`src/rtl/quick_spi_master_mc.sv`:
```
// SPI master with configurable word width, runtime clock divider, all four
// CPOL/CPHA modes, MSB/LSB-first ordering and multiple active-low chip selects.
module quick_spi_master_mc #(
  parameter int DATA_WIDTH   = 8,
  parameter int CS_COUNT     = 1,
  parameter int DIV_WIDTH    = 8,
  parameter int CS_SEL_WIDTH = 1
) (
  input  logic                    clk,
  input  logic                    rst,
  input  logic                    start,
  input  logic [DATA_WIDTH-1:0]   data_in,
  input  logic [CS_SEL_WIDTH-1:0] cs_sel,
  input  logic                    cpol,
  input  logic                    cpha,
  input  logic                    lsb_first,
  input  logic [DIV_WIDTH-1:0]    clk_div,
  input  logic                    miso,
  output logic                    mosi,
  output logic                    sck,
  output logic [CS_COUNT-1:0]     cs_n,
  output logic [DATA_WIDTH-1:0]   data_out,
  output logic                    busy,
  output logic                    new_data
);

  localparam int BW = $clog2(DATA_WIDTH) + 1;

  typedef enum logic [1:0] {IDLE, CS_SETUP, TRANSFER, CS_HOLD} state_t;

  state_t                  state_q, state_d;
  logic [DIV_WIDTH-1:0]    hp_q, hp_d, div_q, div_d;
  logic [BW-1:0]           bit_q, bit_d;
  logic                    sck_q, sck_d, mosi_q, mosi_d, new_data_q, new_data_d;
  logic [CS_COUNT-1:0]     cs_n_q, cs_n_d;
  logic [DATA_WIDTH-1:0]   data_out_q, data_out_d, tx_q, tx_d, rx_q, rx_d;
  logic                    cpol_q, cpol_d, cpha_q, cpha_d, lsb_q, lsb_d;
  logic                    tick, lead;

  // Maps the k-th bit in wire order to its weight in the word.
  function automatic logic [BW-1:0] bit_pos(input logic [BW-1:0] k, input logic lsb);
    return lsb ? k : (BW'(DATA_WIDTH - 1) - k);
  endfunction

  function automatic logic pick_bit(input logic [DATA_WIDTH-1:0] w, input logic [BW-1:0] pos);
    logic [DATA_WIDTH-1:0] s;
    s = w >> pos;
    return s[0];
  endfunction

  function automatic logic [DATA_WIDTH-1:0] put_bit(input logic [DATA_WIDTH-1:0] w,
                                                    input logic [BW-1:0] pos, input logic b);
    logic [DATA_WIDTH-1:0] mask;
    mask = {{(DATA_WIDTH-1){1'b0}}, 1'b1} << pos;
    return b ? (w | mask) : (w & ~mask);
  endfunction

  assign tick = (hp_q == div_q);
  assign lead = (sck_q == cpol_q);

  always_comb begin
    state_d    = state_q;
    hp_d       = hp_q;
    bit_d      = bit_q;
    sck_d      = sck_q;
    mosi_d     = mosi_q;
    cs_n_d     = cs_n_q;
    data_out_d = data_out_q;
    new_data_d = 1'b0;
    tx_d       = tx_q;
    rx_d       = rx_q;
    div_d      = div_q;
    cpol_d     = cpol_q;
    cpha_d     = cpha_q;
    lsb_d      = lsb_q;
    unique case (state_q)
      IDLE: begin
        sck_d  = cpol;
        mosi_d = 1'b0;
        cs_n_d = '1;
        hp_d   = '0;
        bit_d  = '0;
        if (start) begin
          state_d = CS_SETUP;
          tx_d    = data_in;
          div_d   = clk_div;
          cpol_d  = cpol;
          cpha_d  = cpha;
          lsb_d   = lsb_first;
          for (int i = 0; i < CS_COUNT; i++) cs_n_d[i] = (32'(cs_sel) != 32'(i));
          if (!cpha) mosi_d = pick_bit(data_in, bit_pos('0, lsb_first));
        end
      end
      CS_SETUP: begin
        if (tick) begin
          hp_d    = '0;
          state_d = TRANSFER;
        end else begin
          hp_d = hp_q + DIV_WIDTH'(1);
        end
      end
      TRANSFER: begin
        if (tick) begin
          hp_d  = '0;
          sck_d = ~sck_q;
          // Leading edge moves SCK away from its idle level.
          if (lead) begin
            if (!cpha_q) rx_d = put_bit(rx_q, bit_pos(bit_q, lsb_q), miso);
            else         mosi_d = pick_bit(tx_q, bit_pos(bit_q, lsb_q));
          end else begin
            if (cpha_q) rx_d = put_bit(rx_q, bit_pos(bit_q, lsb_q), miso);
            bit_d = bit_q + BW'(1);
            if (bit_q == BW'(DATA_WIDTH - 1)) begin
              state_d = CS_HOLD;
            end else if (!cpha_q) begin
              mosi_d = pick_bit(tx_q, bit_pos(bit_q + BW'(1), lsb_q));
            end
          end
        end else begin
          hp_d = hp_q + DIV_WIDTH'(1);
        end
      end
      CS_HOLD: begin
        if (tick) begin
          hp_d       = '0;
          state_d    = IDLE;
          cs_n_d     = '1;
          mosi_d     = 1'b0;
          data_out_d = rx_q;
          new_data_d = 1'b1;
        end else begin
          hp_d = hp_q + DIV_WIDTH'(1);
        end
      end
      default: state_d = IDLE;
    endcase
  end

  always_ff @(posedge clk) begin
    if (!rst) begin
      state_q    <= IDLE;
      hp_q       <= '0;
      bit_q      <= '0;
      sck_q      <= 1'b0;
      mosi_q     <= 1'b0;
      cs_n_q     <= '1;
      data_out_q <= '0;
      new_data_q <= 1'b0;
    end else begin
      state_q    <= state_d;
      hp_q       <= hp_d;
      bit_q      <= bit_d;
      sck_q      <= sck_d;
      mosi_q     <= mosi_d;
      cs_n_q     <= cs_n_d;
      data_out_q <= data_out_d;
      new_data_q <= new_data_d;
    end
  end

  // Latched transfer configuration and shift data carry no reset.
  always_ff @(posedge clk) begin
    tx_q   <= tx_d;
    rx_q   <= rx_d;
    div_q  <= div_d;
    cpol_q <= cpol_d;
    cpha_q <= cpha_d;
    lsb_q  <= lsb_d;
  end

  assign mosi     = mosi_q;
  assign sck      = sck_q;
  assign cs_n     = cs_n_q;
  assign data_out = data_out_q;
  assign new_data = new_data_q;
  assign busy     = (state_q != IDLE);

endmodule

```
`config.mk`:
```
export PLATFORM = ihp-sg13g2
export DESIGN_NAME = quick_spi_master_mc
export DESIGN_NICKNAME = d
export VERILOG_FILES = /design/src/rtl/quick_spi_master_mc.sv
export SDC_FILE = /design/constraint.sdc
export NUM_CORES = 1
export LEC_CHECK = 0
export ABC_AREA = 1
export BUFFER_PORTS_ARGS = -buffer_cell sg13g2_buf_2
export CAP_MARGIN = 30
export CORE_AREA = 20 20 153 156
export DETAILED_ROUTE_END_ITERATION = 12
export DIE_AREA = 0 0 173 176
export GPL_ROUTABILITY_DRIVEN = 0
export PLACE_DENSITY_LB_ADDON = 0.25
export SYNTH_ARGS = -nofsm -noshare
export SYNTH_HDL_FRONTEND = slang
export SYNTH_SLANG_ARGS = --single-unit
```
`constraint.sdc`:
```
create_clock -name clk -period 1.5 [get_ports clk]
set_clock_uncertainty 0.05 [all_clocks]
set_input_delay 0.3 -clock clk [delete_from_list [all_inputs] [get_ports clk]]
set_output_delay 0.3 -clock clk [all_outputs]
set_load 0.02 [all_outputs]
```
# ---- After elaboration in Yosys (flattened, before gate mapping)
# Index checks and enable logic that the tools add are counted.
dict set report op_classes {
  addsub 4
  n_eq_ne 16
  shift 4
  mux 34
  n_bitwise 4
  reduce_logical 16
}
# op n
set ops {}
lappend ops {{$mux 8} 5}
lappend ops {{$mux 4} 4}
lappend ops {{$pmux 8 s2} 1}
lappend ops {{$shr 8x4->1} 2}
lappend ops {{$ne 2x2->1 const B} 7}
lappend ops {{$mux 1} 12}
lappend ops {{$mux 2} 6}
lappend ops {{$reduce_and 6->1} 2}
lappend ops {{$reduce_and 2->1} 5}
lappend ops {{$ne 3x3->1 const B} 3}
lappend ops {{$add 8x1->8 const B} 1}
lappend ops {{$and 8x8->8} 1}
lappend ops {{$eq 8x8->1} 1}
lappend ops {{$not 8->8} 1}
lappend ops {{$or 8x8->8} 1}
lappend ops {{$pmux 2 s4} 1}
lappend ops {{$pmux 4 s2} 1}
lappend ops {{$reduce_bool 2->1} 4}
lappend ops {{$shl 1x4->8 const A} 1}
lappend ops {{$shr 8x3->1} 1}
lappend ops {{$sub 3x4->4 const A} 2}
lappend ops {{$add 4x1->4 const B} 1}
lappend ops {{$eq 2x2->1 const B} 2}
lappend ops {{$eq 4x3->1 const B} 1}
lappend ops {{11 further kinds} 12}
dict set report totals {
  register_bits 53
  in_bits 24
  output_inout_bits 13
  wordCells 92
}

# ---- Longest topological paths before layout
# Gate-level depths: netlist of run 1.
dict set report depth {
  ltp_word 9
  mapped_depth 14
  ltp_nobuf 14
}

# ---- Worst setup path before layout of run 1
# Ideal clock, no wire load.
dict set report synth_path {
  path_type {register -> register}
  startpoint {register sck_q (netlist: sck)}
  endpoint {register rx_q[0]}
  setup_ps 122
  t_arrival_ps 1063
  required_time_ps 1328
  setup_slack_ps 264
  stages_incl_launch_ff 9
  n_path_buf 0
  cell_sequence {dfrbpq_1 xor2_1 nand2_2 a21oi_2 nor2b_2 nand3_1 nor2_1 nor2_1 a21oi_1}
}
dict set report synth_between {
  elab_chain_len 3
}
# element line_no
set synth_lines {}
lappend synth_lines {{start: declaration} 34} ;# logic sck_q, sck_d, mosi_q, mosi_d, new_data_q, new_data_d;
lappend synth_lines {{start signal: assignment} 153} ;# sck_q <= sck_d;
lappend synth_lines {{$eq 1x1->1 (*)} 59} ;# assign lead = (sck_q == cpol_q);
lappend synth_lines {{$ne 2x2->1 (no line) or $reduce_bool 2->1 (tied branches)} --}
lappend synth_lines {{$reduce_and 4->1 (no line)} --}
lappend synth_lines {{end signal: assignment} 164} ;# rx_q <= rx_d;
lappend synth_lines {{end: declaration} 36} ;# logic [DATA_WIDTH-1:0] data_out_q, data_out_d, tx_q, tx_d, rx_q, rx_d;
# Every way passes the cells marked *; elsewhere a longest branch is shown, timed or not.
# A chain may end at the register's enable or synchronous reset.

# ---- Worst setup path after layout of run 1
dict set report layout_path {
  startpoint {register sck_q (netlist: sck)}
  endpoint {register rx_q[3]}
}
# The elaborated chain is that of the path after synthesis.

==> impl_metrics.yaml, run 1 <==
detailed_routing:
  detailedRoute.firstPassIterationCount: 4
  dr.first_iter.drc_count: 62
  drt_wl_total_um: 8290
  avgRoutedWirePerCell_um: 20.1
  antenna_left: 0
  number_of_remaining_drc_errors: 0
  vias_per_cell: 4.98
  vias: 2057
clock_tree:
  max-clock-path-buffers: 2
  ctsHtreeMaxLevel: 3
  tritoncts_clock_tree: "built"
  clk_pin_slew_worst_paths_ns: 0.06
  cts-buffers-inserted: 9
  ctsRootBufferMaster: "buf_4"
  ctsHoldBuffers: 0
  postCtsResizedCells: 0
  cts.sinks: 53
  worst_skew_pair.late_latency_ns: 0.24
pwr:
  leakagePower_nw: 747
  power.density_nw_per_um2: 494
  power_frac_seq_pct: 70.5
  power.combinational.fraction_pct: 10.0
  power.share.clock_pct: 19.5
  switching_share_pct: 18.4
  p_switching_w: 0.000521
  vdd_ir_drop_max_mv: 7.47
  internal-power_w: 0.00230
  totalPowerFinal_w: 0.00283
global_routing:
  grt_util_metal4_pct: 0
  grt_remaining_overflow: 0
  number_of_antenna_violations_at_the_first_check_in_global_routing: 0
  track_usage_pct: 3.89
  global_route_wire_length_before_repair_um: 13300
  global_route.peak_usage_layer: "Metal2"
  largest_net_degree_at_the_start_of_global_routing: 9
  groute.layer.metal3.usage_pct: 6.44
  grt_pass1_vias: 2170
  gr-usage-metal2_pct: 9.48
run:
  drv.max_cap_violation_count: 0
setup_path:
  crit_path_max_fanout: 7
  critical-path-slowest-cell: "dfrbpq_1"
  slowest_stage_delay_cp_ns: 0.25
  crit_top_cell: "nor2_1"
  cp_data_arrival_time_ns: 1.39
  start_kind: "register"
  ff2ff_setup_slack_ns: 0.17
  worst_r2r_endpoint: "rx_q[3]$_DFFE_PP_"
  r2r_start: "sck$_SDFFE_PN0P_"
  cp.required_ns: 1.56
  end_kind: "register"
  crit_chain: "nand2_1 > nand2_2 > nand2b_1 > a21oi_2 > nor2b_2 > nand3_1 > nor2_1 > nor2_1 > a21oi_1"
  ff2ff_path_depth: 9
  criticalPathCategory: "register to register"
finish:
  antenna_cells: 0
  area_growth_syn_to_layout_pct: 18.4
  fin_area_um2: 5720
  layout.filler_cells: 1200
  finish.net_count: 436
  layout-drive-gt1-share_pct: 14.3
yosys:
  syn-instance-count: 309
  synthFlopType: "dfrbpq_1"
  synth_cell_types: 26
  synth_area_um2: 4830
  synth-seq-cells: 53
  synthesis.yosys.warnings: 1
  postSynthAreaPerCell_um2: 15.6
  synth-seq-area-share_pct: 53.8
outcome:
  outcome: "finished, final reports clean"
floorplan:
  rows: 35
  tap-cell-count: 0
  fp.dieH_um: 176
  start_util_pct: 27.5
  die_w_um: 173
  pin_count: 37
  fp.dieArea_um2: 30400
  core_um2: 17500
sta:
  final.min_clock_period_ns: 1.33
  finalSetupViolCount: 0
  tns_ns: 0
  pins_over_their_fanout_limit: 0
  maxSlewHeadroom_pct: 91.5
  final-max-slew-violation-count: 0
  maxClockFrequency_mhz: 751
  worst_pin_slew_ns: 0.213
  hold_viol: 0
  rsz_0062_raised_after_global_routing: "false"
  holdWs_ns: 0.186
  final_min_period_over_clock_period_pct: 88.8
placement:
  port-buffer-count: 36
  post-dp-hpwl_um: 6630
  place_area_um2: 5550
hold_path:
  timing.hold.worst_path_depth: 3
  critical_hold_path_startpoint: "data_in[1]"
  timing.hold.worst.class: "input pin to register"
  whs_endpoint: "tx_q[1]$_DFFE_PP_"
critical path, delay by kind of cell, from the launching register on:
family             cells  cell delay, ns
and+or+nand+nor        7            0.77
DFF                    1            0.25
AOI/OAI and AO/OA      2            0.13
power groups by stage:
stage | sequential (W) | combinational (W) | clock [W]
final | 0.00199 | 0.000282 | 0.000551
after global routing | 0.00200 | 0.000321 | 0.000636
after CTS | 0.00199 | 0.000286 | 0.000590
after detailed placement | 0.00202 | 0.000285 | 0
after global placement | 0.00202 | 0.000283 | 0
after floorplan | 0.00201 | 0.000202 | 0
per-layer routing:
| layer | share of wire (%) | vias up | wire, µm |
|---|---|---|---|
| Metal2 | 54 | 864 | 4520 |
| Metal3 | 45 | 10 | 3720 |
| Metal4 | 0.60 | 0 | 50 |
| Metal1 | - | 1183 | - |
| Metal5 | 0 | - | 0 |
how the worst max path moves through the flow:
stage	endpoint	startpoint	slack, ns
6_report	rx_q[3]$_DFFE_PP_	sck$_SDFFE_PN0P_	0.17
4_1_cts	rx_q[7]$_DFFE_PP_	sck$_SDFFE_PN0P_	0.13
3_5_place_dp	rx_q[7]$_DFFE_PP_	sck$_SDFFE_PN0P_	0.17
5_1_grt	rx_q[3]$_DFFE_PP_	sck$_SDFFE_PN0P_	0.02
3_3_place_gp	rx_q[3]$_DFFE_PP_	sck$_SDFFE_PN0P_	0.18
2_1_floorplan	rx_q[0]$_DFFE_PP_	sck$_SDFFE_PN0P_	0.26
registers in the layout (all words and copies together), names as in the netlist:
signal    count
data_out      8
div_q         8
hp_q          8
rx_q          8
tx_q          8
bit_q         4
state_q       2
cpha_q        1
cpol_q        1
cs_n          1
lsb_q         1
mosi          1
new_data      1
sck           1
kinds of logic after synthesis:
group / count (synthesis) / share of synthesized area [%]
flip-flops: 53 / 53.8
multiplexers: 9 / 3.38
other: 1 / 0.150
AND/OR/NAND/NOR: 136 / 23.1
AO/OA/AOI/OAI: 45 / 8.68
buffers and inverters: 48 / 5.79
XOR/XNOR: 17 / 5.11
cell usage after synthesis (2+ instances only):
cell type / count / area (µm²)
and2_1: 2 / 18.1
nand2b_1: 3 / 27.2
nand2_1: 48 / 348
inv_1: 39 / 212
dfrbpq_1: 53 / 2600
nor2_1: 42 / 305
inv_2: 4 / 29.0
mux2_1: 9 / 163
nand3_1: 14 / 127
a21oi_1: 26 / 236
xor2_1: 7 / 102
nor2b_1: 4 / 36.3
nand3b_1: 5 / 63.5
buf_1: 4 / 29.0
nor3_1: 10 / 90.7
xnor2_1: 10 / 145
o21ai_1: 17 / 154
nand2_2: 3 / 32.7
nor3_2: 2 / 32.7
area by class of cell:
class | instances | area, µm² | share of cell area, %
inverter | 43 | 241 | 4.22
clock inverter | 3 | 16.3 | 0.286
tie | 53 | 385 | 6.73
multi-input combinational | 207 | 1950 | 34.0
sequential | 53 | 2600 | 45.4
timing repair buffer | 45 | 401 | 7.02
clock buffer | 9 | 131 | 2.29
cell usage in the layout (no fill, tap or decap), types with 2 or more instances in the layout:
master,Yosys,routed
buf_4,0,10
o21ai_1,17,17
nor2b_1,4,4
a21oi_1,26,26
inv_2,4,4
nor2_1,42,42
buf_2,1,37
dfrbpq_1,53,53
xnor2_1,10,10
nand3b_1,5,5
and2_1,2,2
buf_1,4,7
inv_1,39,42
nand2_1,48,48
tiehi,1,53
nand2b_1,3,3
xor2_1,7,7
mux2_1,9,9
nor3_1,10,10
nor3_2,2,2
nand3_1,14,14
nand2_2,3,3
stage by stage:
stage,cells,utilization [%],setup WS [ns]
floorplan,361,-,0.264
global placement,400,31.7,0.181
detailed placement,400,31.7,0.169
CTS,412,32.5,0.135
global route,413,32.6,0.0198
finish,413,32.6,0.168
timing repair:
action                                  CTS  global route
setup buffers                             0             1
endpoints found under the setup margin    0             2
hold endpoints to repair                  0             0
(Power assumes the default switching activity.)
==> run 2: changes to the inputs <==
- MAX_ROUTING_LAYER: default -> Metal4
==> run 2 against run 1 <==
Non-clock buffer count stayed put. Via count hardly changed. Worst setup slack got worse by 0.00098 ns. Critical endpoint unchanged. Highest routed layer unchanged.
==> impl_metrics.yaml, run 2 (same netlist as run 1, synthesis figures left out) <==
outcome:
  outcome: "finished, final reports clean"
detailed_routing:
  wl_metal4_um: 43
  wl_metal3_um: 3680
  detailedRoute.firstPassIterationCount: 4
  vias: 2056
  vias_per_cell: 4.98
  drt_wl_total_um: 8310
  avgRoutedWirePerCell_um: 20.1
  antenna_left: 0
  metal2Wirelength_um: 4590
  dr.first_iter.drc_count: 61
  number_of_remaining_drc_errors: 0
sta:
  rsz_0062_raised_after_global_routing: "false"
  pins_over_their_fanout_limit: 0
  finalSetupViolCount: 0
  maxClockFrequency_mhz: 750
  final_min_period_over_clock_period_pct: 88.9
  tns_ns: 0
  hold_viol: 0
  final.min_clock_period_ns: 1.33
  holdWs_ns: 0.186
  final-max-slew-violation-count: 0
  setup_ws_ns: 0.167
  maxSlewHeadroom_pct: 91.3
  worst_pin_slew_ns: 0.217
run:
  drv.max_cap_violation_count: 0
pwr:
  power.combinational.fraction_pct: 10.0
  vdd_ir_drop_max_mv: 7.49
  switching_share_pct: 18.4
  power_frac_seq_pct: 70.6
  power.density_nw_per_um2: 494
  power.share.clock_pct: 19.5
  internal-power_w: 0.00230
  p_switching_w: 0.000521
  leakagePower_nw: 747
clock_tree:
  clk_pin_slew_worst_paths_ns: 0.06
  ctsHtreeMaxLevel: 3
  max-clock-path-buffers: 2
  worst_skew_pair.late_latency_ns: 0.24
  tritoncts_clock_tree: "built"
  ctsRootBufferMaster: "buf_4"
  postCtsResizedCells: 0
  cts.sinks: 53
  cts-buffers-inserted: 9
  ctsHoldBuffers: 0
placement:
  port-buffer-count: 36
  numPlacedInstances: 400
  post-dp-hpwl_um: 6630
  place_ws_ns: 0.169
finish:
  finish.net_count: 436
  layout.filler_cells: 1200
  layout-drive-gt1-share_pct: 14.3
  area_growth_syn_to_layout_pct: 18.4
  count_of_non_filler_cells_in_the_finished_layout: 413
  utilization_pct: 32.6
  commonest_cells_after_routing_fill_and_taps_aside: "dfrbpq_1 (53), tiehi (53), nand2_1 (48)"
  antenna_cells: 0
setup_path:
  cp.required_ns: 1.56
  criticalPathCategory: "register to register"
  end_kind: "register"
  cp_data_arrival_time_ns: 1.39
  start_kind: "register"
  crit_path_max_fanout: 7
global_routing:
  track_usage_pct: 5.42
  largest_net_degree_at_the_start_of_global_routing: 9
  grt_remaining_overflow: 0
  global_route_wire_length_before_repair_um: 13400
  number_of_antenna_violations_at_the_first_check_in_global_routing: 0
  grt_pass1_vias: 2194
floorplan:
  core_um2: 17500
  start_util_pct: 27.5
  fp.dieArea_um2: 30400
  pin_count: 37
  fp.dieH_um: 176
  tap-cell-count: 0
  rows: 35
  die_w_um: 173
hold_path:
  timing.hold.worst.class: "input pin to register"
-- run 2: cell counts in the layout (fill, tap and decap cells not counted) --
No cell type changed its count.
-- run 2: worst paths after layout --
kind | start | endpoint | slack (ns) | cells past startpoint
setup / recovery | sck$_SDFFE_PN0P_ | rx_q[3]$_DFFE_PP_ | 0.17 | 9
hold / removal | data_in[1] | tx_q[1]$_DFFE_PP_ | 0.19 | 3
setup reg to reg | sck$_SDFFE_PN0P_ | rx_q[3]$_DFFE_PP_ | 0.17 | 9
hold reg to reg | data_out[4]$_SDFFE_PN0P_ | data_out[4]$_SDFFE_PN0P_ | 0.24 | 2
-- run 2: power by group through the flow --
stage          logic, W  registers (W)  clock network [W]
3_5_place_dp   0.000285        0.00202                  0
6_report       0.000281        0.00199           0.000551
5_1_grt        0.000321        0.00200           0.000636
2_1_floorplan  0.000202        0.00201                  0
4_1_cts        0.000286        0.00199           0.000590
3_3_place_gp   0.000283        0.00202                  0
-- run 2: metal layers --
layer	track usage (%)	part of all wire, %	vias to the layer above
Metal5	-	0	-
Metal2	9.51	55	861
Metal4	0	0.52	0
Metal1	-	-	1183
Metal3	6.42	44	12
-- run 2: area by class of cell --
cell class | count | area, µm² | share of cell area (%)
Clock inverter | 3 | 16.3 | 0.286
Timing Repair Buffer | 45 | 401 | 7.02
Inverter | 43 | 241 | 4.22
Clock buffer | 9 | 131 | 2.29
Sequential cell | 53 | 2600 | 45.4
Multi-Input combinational cell | 207 | 1950 | 34.0
Tie cell | 53 | 385 | 6.73
-- run 2: metrics by stage --
step / area (µm²) / power, W
after floorplan: 5210 / 0.00221
after global placement: 5550 / 0.00230
after detailed placement: 5550 / 0.00231
after CTS: 5700 / 0.00287
after global routing: 5720 / 0.00295
final: 5720 / 0.00282
-- run 2: worst max-delay path, cell delays in order (launching register included) --
cell and delay, ns:
dfrbpq_1 0.25, nand2_1 0.10, nand2_2 0.10, nand2b_1 0.09, a21oi_2 0.08, nor2b_2 0.13
nand3_1 0.16, nor2_1 0.13, nor2_1 0.06, a21oi_1 0.06
-- run 2: repair_timing --
item,CTS,global route
setup buffers,0,1
setup endpoints to repair,0,2
hold endpoints to repair,0,0
